--- src/rtl/axi4_lite_reg_bank_pkg.sv ---
// Shared types and helpers for the AXI4-Lite register bank: response codes,
// channel FSM states and byte-address decode.
package axi4_lite_reg_bank_pkg;

  localparam logic [1:0] RESP_OKAY   = 2'b00;
  localparam logic [1:0] RESP_SLVERR = 2'b10;

  typedef enum logic [1:0] {
    W_IDLE,
    W_WAIT_BOTH,
    W_RESP
  } wr_state_t;

  typedef enum logic {
    R_IDLE,
    R_RESP
  } rd_state_t;

  typedef struct packed {
    logic        valid;
    logic [31:0] index;
  } reg_decode_t;

  // Word index is the byte address with the in-word byte offset dropped.
  function automatic reg_decode_t decode_addr(input logic [63:0] addr,
                                              input int addr_lsb,
                                              input int num_regs);
    reg_decode_t d;
    logic [63:0] idx;
    idx     = addr >> addr_lsb;
    d.valid = (idx < 64'(num_regs));
    d.index = idx[31:0];
    return d;
  endfunction

endpackage

--- src/rtl/axi4_lite_strb_merge.sv ---
// Byte-lane merge of write data into an existing register word under wstrb.
module axi4_lite_strb_merge
  import axi4_lite_reg_bank_pkg::*;
#(
  parameter int DATA_W = 32
) (
  input  logic [DATA_W-1:0]   old_word,
  input  logic [DATA_W-1:0]   wdata,
  input  logic [DATA_W/8-1:0] wstrb,
  output logic [DATA_W-1:0]   new_word
);

  logic [DATA_W-1:0] mask;

  genvar gi;
  for (gi = 0; gi < DATA_W / 8; gi++) begin : g_mask
    assign mask[gi*8 +: 8] = {8{wstrb[gi]}};
  end

  assign new_word = (old_word & ~mask) | (wdata & mask);

endmodule

--- src/rtl/axi4_lite_reg_bank.sv ---
// AXI4-Lite slave exposing NUM_REGS word registers, each either read-write or
// a read-only mirror of fabric inputs, with per-register write pulses.
module axi4_lite_reg_bank
  import axi4_lite_reg_bank_pkg::*;
#(
  parameter int AXI4_LITE_ADDR_BIT_WIDTH = 32,
  parameter int AXI4_LITE_DATA_BIT_WIDTH = 32,
  parameter int NUM_REGS = 8,
  parameter logic [NUM_REGS-1:0] RO_MASK = '0,
  parameter logic [NUM_REGS*AXI4_LITE_DATA_BIT_WIDTH-1:0] RST_VALS = '0
) (
  input  logic                                   i_clk,
  input  logic                                   i_rst,
  input  logic [AXI4_LITE_ADDR_BIT_WIDTH-1:0]    i_awaddr,
  input  logic                                   i_awvalid,
  output logic                                   o_awready,
  input  logic [AXI4_LITE_DATA_BIT_WIDTH-1:0]    i_wdata,
  input  logic [AXI4_LITE_DATA_BIT_WIDTH/8-1:0]  i_wstrb,
  input  logic                                   i_wvalid,
  output logic                                   o_wready,
  output logic [1:0]                             o_bresp,
  output logic                                   o_bvalid,
  input  logic                                   i_bready,
  input  logic [AXI4_LITE_ADDR_BIT_WIDTH-1:0]    i_araddr,
  input  logic                                   i_arvalid,
  output logic                                   o_arready,
  output logic [AXI4_LITE_DATA_BIT_WIDTH-1:0]    o_rdata,
  output logic [1:0]                             o_rresp,
  output logic                                   o_rvalid,
  input  logic                                   i_rready,
  input  logic [NUM_REGS*AXI4_LITE_DATA_BIT_WIDTH-1:0] i_ro_vals,
  output logic [NUM_REGS*AXI4_LITE_DATA_BIT_WIDTH-1:0] o_reg_vals,
  output logic [NUM_REGS-1:0]                    o_wr_pulse
);

  localparam int AW       = AXI4_LITE_ADDR_BIT_WIDTH;
  localparam int DW       = AXI4_LITE_DATA_BIT_WIDTH;
  localparam int SW       = DW / 8;
  localparam int ADDR_LSB = $clog2(SW);

  wr_state_t wr_state_reg, wr_state_next;
  rd_state_t rd_state_reg, rd_state_next;

  logic              aw_held_reg, w_held_reg;
  logic [AW-1:0]     awaddr_reg;
  logic [DW-1:0]     wdata_reg;
  logic [SW-1:0]     wstrb_reg;
  logic [1:0]        bresp_reg;
  logic [NUM_REGS-1:0] wr_pulse_reg;
  logic [DW-1:0]     rdata_reg;
  logic [1:0]        rresp_reg;

  logic              aw_hs, w_hs, b_hs, ar_hs, r_hs, commit, wr_ok;
  logic [AW-1:0]     wr_addr;
  logic [DW-1:0]     wr_data;
  logic [SW-1:0]     wr_strb;
  reg_decode_t       wr_dec, rd_dec;
  logic [NUM_REGS-1:0] wr_onehot, rd_onehot;
  logic [DW-1:0]     cur_vals [NUM_REGS];
  logic [DW-1:0]     rd_word;

  // Readies come only from registered state, never from incoming valids.
  assign o_awready = (wr_state_reg != W_RESP) && !aw_held_reg;
  assign o_wready  = (wr_state_reg != W_RESP) && !w_held_reg;
  assign o_bvalid  = (wr_state_reg == W_RESP);
  assign o_arready = (rd_state_reg == R_IDLE);
  assign o_rvalid  = (rd_state_reg == R_RESP);

  assign aw_hs  = i_awvalid && o_awready;
  assign w_hs   = i_wvalid && o_wready;
  assign b_hs   = o_bvalid && i_bready;
  assign ar_hs  = i_arvalid && o_arready;
  assign r_hs   = o_rvalid && i_rready;
  assign commit = (aw_held_reg || aw_hs) && (w_held_reg || w_hs);

  // A handshake in the commit cycle supplies its payload directly.
  assign wr_addr = aw_hs ? i_awaddr : awaddr_reg;
  assign wr_data = w_hs ? i_wdata : wdata_reg;
  assign wr_strb = w_hs ? i_wstrb : wstrb_reg;

  assign wr_dec = decode_addr(64'(wr_addr), ADDR_LSB, NUM_REGS);
  assign rd_dec = decode_addr(64'(i_araddr), ADDR_LSB, NUM_REGS);
  assign wr_ok  = wr_dec.valid && !(|(wr_onehot & RO_MASK));

  always_ff @(posedge i_clk or posedge i_rst) begin
    if (i_rst) begin
      wr_state_reg <= W_IDLE;
      rd_state_reg <= R_IDLE;
    end else begin
      wr_state_reg <= wr_state_next;
      rd_state_reg <= rd_state_next;
    end
  end

  always_comb begin
    wr_state_next = wr_state_reg;
    case (wr_state_reg)
      W_IDLE:      if (commit) wr_state_next = W_RESP;
                   else if (aw_hs || w_hs) wr_state_next = W_WAIT_BOTH;
      W_WAIT_BOTH: if (commit) wr_state_next = W_RESP;
      W_RESP:      if (b_hs) wr_state_next = W_IDLE;
      default:     wr_state_next = W_IDLE;
    endcase
  end

  always_comb begin
    rd_state_next = rd_state_reg;
    case (rd_state_reg)
      R_IDLE:  if (ar_hs) rd_state_next = R_RESP;
      R_RESP:  if (r_hs) rd_state_next = R_IDLE;
      default: rd_state_next = R_IDLE;
    endcase
  end

  always_ff @(posedge i_clk or posedge i_rst) begin
    if (i_rst) begin
      aw_held_reg  <= 1'b0;
      w_held_reg   <= 1'b0;
      awaddr_reg   <= '0;
      wdata_reg    <= '0;
      wstrb_reg    <= '0;
      bresp_reg    <= RESP_OKAY;
      wr_pulse_reg <= '0;
    end else begin
      if (commit) begin
        aw_held_reg <= 1'b0;
        w_held_reg  <= 1'b0;
        bresp_reg   <= wr_ok ? RESP_OKAY : RESP_SLVERR;
      end else begin
        if (aw_hs) begin
          aw_held_reg <= 1'b1;
          awaddr_reg  <= i_awaddr;
        end
        if (w_hs) begin
          w_held_reg <= 1'b1;
          wdata_reg  <= i_wdata;
          wstrb_reg  <= i_wstrb;
        end
      end
      wr_pulse_reg <= (commit && wr_ok) ? wr_onehot : '0;
    end
  end

  genvar gi;
  for (gi = 0; gi < NUM_REGS; gi++) begin : g_reg
    assign wr_onehot[gi] = wr_dec.valid && (wr_dec.index == 32'(gi));
    assign rd_onehot[gi] = rd_dec.valid && (rd_dec.index == 32'(gi));

    if (RO_MASK[gi]) begin : g_ro
      assign cur_vals[gi] = i_ro_vals[gi*DW +: DW];
    end else begin : g_rw
      logic [DW-1:0] value_reg;
      logic [DW-1:0] value_next;
      logic          unused_ro_slice;

      assign unused_ro_slice = ^i_ro_vals[gi*DW +: DW];

      axi4_lite_strb_merge #(.DATA_W(DW)) u_merge (
        .old_word (value_reg),
        .wdata    (wr_data),
        .wstrb    (wr_strb),
        .new_word (value_next)
      );

      always_ff @(posedge i_clk or posedge i_rst) begin
        if (i_rst) value_reg <= RST_VALS[gi*DW +: DW];
        else if (commit && wr_ok && wr_onehot[gi]) value_reg <= value_next;
      end

      assign cur_vals[gi] = value_reg;
    end

    assign o_reg_vals[gi*DW +: DW] = cur_vals[gi];
  end

  always_comb begin
    rd_word = '0;
    for (int k = 0; k < NUM_REGS; k++) begin
      if (rd_onehot[k]) rd_word = cur_vals[k];
    end
  end

  // Read data is captured at the AR handshake, before any same-cycle commit lands.
  always_ff @(posedge i_clk or posedge i_rst) begin
    if (i_rst) begin
      rdata_reg <= '0;
      rresp_reg <= RESP_OKAY;
    end else if (ar_hs) begin
      rdata_reg <= rd_word;
      rresp_reg <= rd_dec.valid ? RESP_OKAY : RESP_SLVERR;
    end
  end

  assign o_bresp    = bresp_reg;
  assign o_rdata    = rdata_reg;
  assign o_rresp    = rresp_reg;
  assign o_wr_pulse = wr_pulse_reg;

endmodule

--- config.mk ---
export PLATFORM = asap7
export DESIGN_NAME = axi4_lite_reg_bank
export DESIGN_NICKNAME = d
export VERILOG_FILES = /design/src/rtl/axi4_lite_reg_bank_pkg.sv /design/src/rtl/axi4_lite_strb_merge.sv /design/src/rtl/axi4_lite_reg_bank.sv
export SDC_FILE = /design/constraint.sdc
export NUM_CORES = 1
export LEC_CHECK = 0
export BUFFER_PORTS_ARGS = -buffer_cell BUFx2_ASAP7_75t_R
export CAP_MARGIN = 5
export CORE_ASPECT_RATIO = 0.7
export CORE_MARGIN = 1
export CORE_UTILIZATION = 58
export CORNER = BC
export DETAILED_ROUTE_END_ITERATION = 16
export PLACE_DENSITY = 0.95
export SLEW_MARGIN = 10
export SYNTH_ARGS = -nofsm -noshare
export SYNTH_HDL_FRONTEND = slang
export SYNTH_SLANG_ARGS = --single-unit
--- constraint.sdc ---
# times in ps, capacitances in fF
create_clock -name i_clk -period 1115 [get_ports i_clk]
set_input_delay 111.5 -clock i_clk [delete_from_list [all_inputs] [get_ports i_clk]]
set_output_delay 111.5 -clock i_clk [all_outputs]
set_load 2 [all_outputs]
## Word level (Yosys, flattened, before mapping)

Cells that the tools add are included.

- Output and inout bits: 305
- Word-level logic and storage cells: 133
- Bits in registers: 373
- Input port bits: 363

- Equal/unequal tests: 20
- Magnitude comparators: 2
- Multiplexer cells: 26
- Bitwise logic cells: 20
- Reduce and logical (&&, ||, !) cells: 45

Operator list:

| kind | count |
|---|---|
| $mux W32 | 10 |
| $and A32 B32 Y32 | 9 |
| $or A32 B32 Y32 | 8 |
| $eq A30 B3 Y1 const B | 8 |
| $eq A30 B2 Y1 const B | 4 |
| $logic_not A32 Y1 | 2 |
| $eq A30 B1 Y1 const B | 2 |
| $lt A30 B4 Y1 const B | 2 |
| $logic_and A1 B1 Y1 | 33 |
| $not A32 Y32 | 1 |
| $mux W2 | 6 |
| $mux W8 | 1 |
| $mux W1 | 6 |
| $pmux W2 S3 | 1 |
| $mux W4 | 1 |
| $ne A2 B2 Y1 const B | 2 |
| $reduce_bool A2 Y1 | 2 |
| $logic_or A1 B1 Y1 | 3 |
| $ne A3 B3 Y1 const B | 1 |
| $reduce_and A3 Y1 | 1 |
| $eq A2 B1 Y1 const B | 1 |
| $eq A2 B2 Y1 const B | 1 |
| $logic_not A1 Y1 | 2 |
| $logic_not A2 Y1 | 1 |
| other kinds (4) | 5 |

## Logic depth before layout (Yosys ltp)

- Word-level depth: 10
- Depth in mapped cells: 12
- Mapped depth without buffers: 7

## Modules after synthesis

A second synthesis with hierarchy kept.

- Cell total of the unflattened synthesis: 2989
- Area total of the unflattened synthesis: 372.767 um^2

By module, submodules not included:

| module | instances | seq. area each (um^2) | area an instance (um^2) | cells each |
|---|---|---|---|---|
| axi4_lite_reg_bank | 1 | 139.881 | 322.378 | 2445 |
| axi4_lite_strb_merge | 8 | 0.000 | 6.299 | 68 |

## Least setup slack after synthesis

No wires, ideal clock.

- Path kind: input to register
- Start: input port i_araddr[7]
- End: register rdata_reg[10] (netlist: o_rdata[10])
- Data required time: 1100.3 ps
- Arrival time: 329.8 ps
- Path buffers: 3
- Stages: 9
- Slack: 770.5 ps
- Setup time: 14.7 ps
- Path through: OR4x1 -> BUFx2 -> OR5x1 -> NOR3x1 -> BUFx2 -> NOR2x1 -> BUFx2 -> NAND2x1 -> AO21x1

- Word-level cells in the longest chain between the ends: 10
- Elaborated cells on any way between the ends: 25
- Classes of those cells: 1 x order compare; 7 x eq/ne; 8 x mux; 9 x reduce/logical

RTL lines:

| item | line | RTL |
|---|---|---|
| start, declared | axi4_lite_reg_bank.sv:24 | `input logic [AXI4_LITE_ADDR_BIT_WIDTH-1:0] i_araddr,` |
| $lt A30 B4 Y1 / $logic_not A32 Y1 (equally long branches) | axi4_lite_reg_bank_pkg.sv:31, axi4_lite_reg_bank.sv:147 |  |
| $logic_and A1 B1 Y1 | axi4_lite_reg_bank.sv:147 | `assign rd_onehot[gi] = rd_dec.valid && (rd_dec.index == 32'(gi));` |
| $mux W32 (7 in series) | axi4_lite_reg_bank.sv:179 | `if (rd_onehot[k]) rd_word = cur_vals[k];` |
| $mux W32 * | axi4_lite_reg_bank.sv:179 |  |
| end signal, assigned | axi4_lite_reg_bank.sv:189 | `rdata_reg <= rd_word;` |
| end, declared | axi4_lite_reg_bank.sv:50 | `logic [DW-1:0] rdata_reg;` |

Every way passes the cells marked *; elsewhere a longest branch is shown, timed or not.
A chain may end at the register's enable or synchronous reset.

## Final worst setup path

- Start: register wr_state_reg[1]
- End: register g_reg[7].g_rw.value_reg[9]

- Word-level cells in the longest chain between the ends: 7
- Elaborated cells on any way between the ends: 20
- Classes of those cells: 1 x order compare; 2 x eq/ne; 3 x mux; 4 x bitwise; 10 x reduce/logical

RTL lines:

| item | line | RTL |
|---|---|---|
| start, declared | axi4_lite_reg_bank.sv:41 | `wr_state_t wr_state_reg, wr_state_next;` |
| start signal, assigned | axi4_lite_reg_bank.sv:90 | `wr_state_reg <= wr_state_next;` |
| $ne A2 B2 Y1 * | axi4_lite_reg_bank.sv:63, axi4_lite_reg_bank.sv:64 |  |
| $logic_and A1 B1 Y1 (on tied branches) | axi4_lite_reg_bank.sv:63, axi4_lite_reg_bank.sv:64 |  |
| $logic_and A1 B1 Y1 (on tied branches) | axi4_lite_reg_bank.sv:69, axi4_lite_reg_bank.sv:70 |  |
| $mux W32, or another cell as far along | - |  |
| $lt A30 B4 Y1, or another cell as far along | axi4_lite_reg_bank_pkg.sv:31 | `d.valid = (idx < 64'(num_regs));` |
| $logic_and A1 B1 Y1, or another cell as far along | axi4_lite_reg_bank.sv:167 | `else if (commit && wr_ok && wr_onehot[gi]) value_reg <= value_next;` |
| $logic_and A1 B1 Y1 / $or A32 B32 Y32 (equally long branches) | axi4_lite_reg_bank.sv:167, axi4_lite_strb_merge.sv:20 |  |
| end signal, assigned | axi4_lite_reg_bank.sv:166 | `if (i_rst) value_reg <= RST_VALS[gi*DW +: DW];` |
| end signal, assigned | axi4_lite_reg_bank.sv:167 |  |
| end, declared | axi4_lite_reg_bank.sv:152 | `logic [DW-1:0] value_reg;` |

Marks and branches as above.

==> results.md <==
- Peak supply drop: around 2500 uV
- Clock Skew: 6.43 ps
- Vias in the first global route: between 20,000 and 25,000
- Sequential Power Share: 33.0%
- Initial core utilization: about three fifths
- Vias: roughly 25,000
- Crit path max fanout: 136
- Final setup fails: 0
- Share of layout cells above drive strength 1: 32.2%
- Routed Antenna Nets: 0
- Via density per instance: 8.49
- First-pass GRT wire length: 12.8 mm
- Filler cells: 2,177
- Drc violations: 0
- Hold-fix buffers, CTS: 0
- Slew @ Worst Pin: 309 ps
- Antenna cells: 0
- TritonRoute pass-1 iters: 5
- GRT Util Overall: 17.1%
- Final worst path period share: a little under three fifths
- Core area: 499 um^2
- FF+latch count, synth: between 300 and 400
- Final Max Tran Viols: 0
- CTS Root Cell: BUFx8
- Mapped cell area: 292 um^2
- P&R area growth vs syn: 16.6%
- Startpoint types: flip-flop
- Critical Path End Type: flip-flop
- First-iteration detailed-routing DRC count: 1,053
- Max_cap viols: 0
- Max reg flops: 256
- RD Place Congestion: 0.663
- Internal: approximately 0.00076 W
- Compound-Gate Fraction of Synth Area: 32.3%
- Slew headroom: 3.57%
- Data required time of the worst path: about 1200 ps
- Post-synthesis simple-gate area fraction: 11.3%
- Post-synthesis sequential area ratio: around 48%
- Post-Layout Cell Count: 2,959
- Die ar.: 599 um^2
- H-tree levels: 1
- TritonCTS clock tree: done
- Worst skew pair latency: 70 ps
- Combinational Power Share: 42.0%
- Placed insts: 2,930
- Switching share of power: 43.9%
- Routed wire per std cell: 3.00 um
- Final hold viol count: 0
- Worst path arrival time: 690 ps
- Area after DPL: about 330 um^2
- Syn Area/Cell: 0.139 um^2
- Xor and xnor area share after synthesis: 0%
- Psw: 0.000599 W
- Pin count of the biggest net entering global routing: 137
- Post-CTS Resized: 0
- Pwr dens: 4000 mW/mm^2
- Final Core Density: 68.2%
- Multi-input logic area: 127 um^2
- Nets: 3,141
- Final worst path period need: 638 ps
- HPWL after DPL: 6.78 mm
- Yosys synthesis warning count: 1
- Largest family of logic cells by synthesized area: compound AO/OA/AOI/OAI gates
- Final instance area: 341 um^2
- Adder-cell share of the synthesized area: 0%
- Die Wd: 28.8 um
- RSZ-0062 raised after global routing: no
- GRT overflow: 0
- Clock Sinks: around 370
- Fin Setup TNS: 0 ps
- F_max: approximately 1.6 GHz
- Post-CTS Setup Bufs: 0
- Leak pwr: 181 nW
- Die Ht: 20.8 um
- Clock group share of total power: 25.0%
- Status: complete, no violations
- Routed wire length: 8.89 mm
- Core Rows: 69
- Clock buffer depth: 3
- Critical path class: reg2reg
- Hold crit path type: reg2reg
- Clock Pin Slew Worst Setup and Hold Paths: 15 ps
- I/O pin cnt: 668
- Syn Inst Count: 2,106
- CTS Buf Count: 19
- Port Buf Inserts: 405
- FF+latch area: around 140 um^2
- Number of distinct library cells after synthesis: 38
power by group through the flow:
stage | logic, W | clock network [W] | registers, W
floorplan | 0.000477 | 0 | 0.000451
global placement | 0.000544 | 0 | 0.000455
detailed placement | 0.000556 | 0 | 0.000457
CTS | 0.000558 | 0.000337 | 0.000449
global route | 0.000587 | 0.000350 | 0.000451
finish | 0.000572 | 0.000341 | 0.000449
synth_stat cells (all sizes together):
| library cell | n | area [um^2] |
|---|---|---|
| OR2 | 22 | 1.92 |
| TIEHI | 1 | 0.0437 |
| NAND2 | 78 | 6.88 |
| OR5 | 7 | 0.831 |
| AND5 | 5 | 0.583 |
| NOR2 | 99 | 8.66 |
| AO21 | 391 | 34.2 |
| INV | 330 | 14.5 |
| OA211 | 22 | 2.57 |
| AO221 | 58 | 8.46 |
| DFFASRHQN | 369 | 140 |
| NOR3 | 2 | 0.321 |
| OA21 | 323 | 33.0 |
| OAI21 | 33 | 3.85 |
| TIELO | 1 | 0.0437 |
| OA22 | 29 | 4.23 |
| AND3 | 12 | 1.05 |
| OR3 | 38 | 3.32 |
| AOI211 | 3 | 0.525 |
| OR4 | 56 | 6.15 |
| NAND3 | 2 | 0.321 |
| BUF | 131 | 10.2 |
| AO31 | 1 | 0.233 |
| AND4 | 12 | 1.22 |
| AO211 | 1 | 0.233 |
| AOI22 | 2 | 0.292 |
| AND2 | 21 | 1.84 |
| AOI21 | 32 | 3.73 |
| AO32 | 25 | 2.92 |
logic make-up (layout without fill, tap and decap cells):
| logic type | count (synthesis) | after routing |
|---|---|---|
| AO/OA/AOI/OAI | 920 | 920 |
| other | 2 | 371 |
| AND/OR/NAND/NOR | 354 | 354 |
| buffers and inverters | 461 | 772 |
| flip-flops | 369 | 369 |
path summary, 6_finish.rpt:
kind                                             start                                 endpoint  slack, ps  cells past startpoint
max                        wr_state_reg[1]$_DFFE_PP0P_   g_reg[7].g_rw.value_reg[9]$_DFFE_PP0P_        477                      8
min                             o_bresp[1]$_DFFE_PP0P_                   o_bresp[1]$_DFFE_PP0P_         43                      1
max reg2reg                wr_state_reg[1]$_DFFE_PP0P_   g_reg[7].g_rw.value_reg[9]$_DFFE_PP0P_        477                      8
min reg2reg                     o_bresp[1]$_DFFE_PP0P_                   o_bresp[1]$_DFFE_PP0P_         43                      1
max in group asynchronous                        i_rst  g_reg[7].g_rw.value_reg[23]$_DFFE_PP0P_        802                      4
min in group asynchronous                        i_rst                 wdata_reg[4]$_DFFE_PP0N_         77                      2
final cells by class:
class                      instances  share of cell area, %
inverter                         330                   4.27
multi-input combinational       1274                   37.4
clock buffer                      25                   1.91
clock inverter                     4                  0.180
tie                              371                   4.77
timing repair buffer             413                   8.91
tap                              173                   1.48
sequential                       369                   41.1
layout by cell type (no fill, tap or decap), types with 25 or more instances in the layout:
master | netlist | final
INVx1 | 328 | 327
AO221x1 | 58 | 58
AO21x1 | 391 | 391
TIEHIx1 | 1 | 369
NOR2x1 | 99 | 99
AO32x1 | 25 | 25
OR4x2 | 30 | 30
BUFx2 | 122 | 408
OR3x1 | 38 | 38
DFFASRHQNx1 | 369 | 369
NAND2x1 | 77 | 77
OA22x2 | 29 | 29
OR4x1 | 26 | 26
OAI21x1 | 33 | 33
OA21x2 | 323 | 323
AOI21x1 | 32 | 32
worst max-delay path: stages (launching register included):
cell         delay, ps
DFFASRHQNx1         85
INVx6               16
AO21x1              73
AOI22x1            130
AND4x1              43
AND4x2              97
BUFx6f              65
AO21x1              25
OA21x2              16
per-layer routing:
| metal | GRT usage [%] | wire, um | up-vias |
|---|---|---|---|
| M1 | - | - | 8204 |
| M2 | 43.6 | 2570 | 13000 |
| M3 | 29.0 | 3600 | 3549 |
| M4 | 10.5 | 2440 | 384 |
| M5 | 2.25 | 261 | 29 |
| M6 | 0 | 17 | 0 |
| M7 | 0 | 0 | - |
through the flow:
stage / hold WS [ps] / total power, W / worst slack, ps
6_report: 43.2 / 0.00136 / 477
5_1_grt: 44.1 / 0.00139 / 473
4_1_cts: 43.3 / 0.00134 / 511
3_5_place_dp: 42.6 / 0.00101 / 480
3_3_place_gp: 40.1 / 0.000999 / 486
2_1_floorplan: 38.3 / 0.000928 / 296
Power figures use the tool's default switching activity.
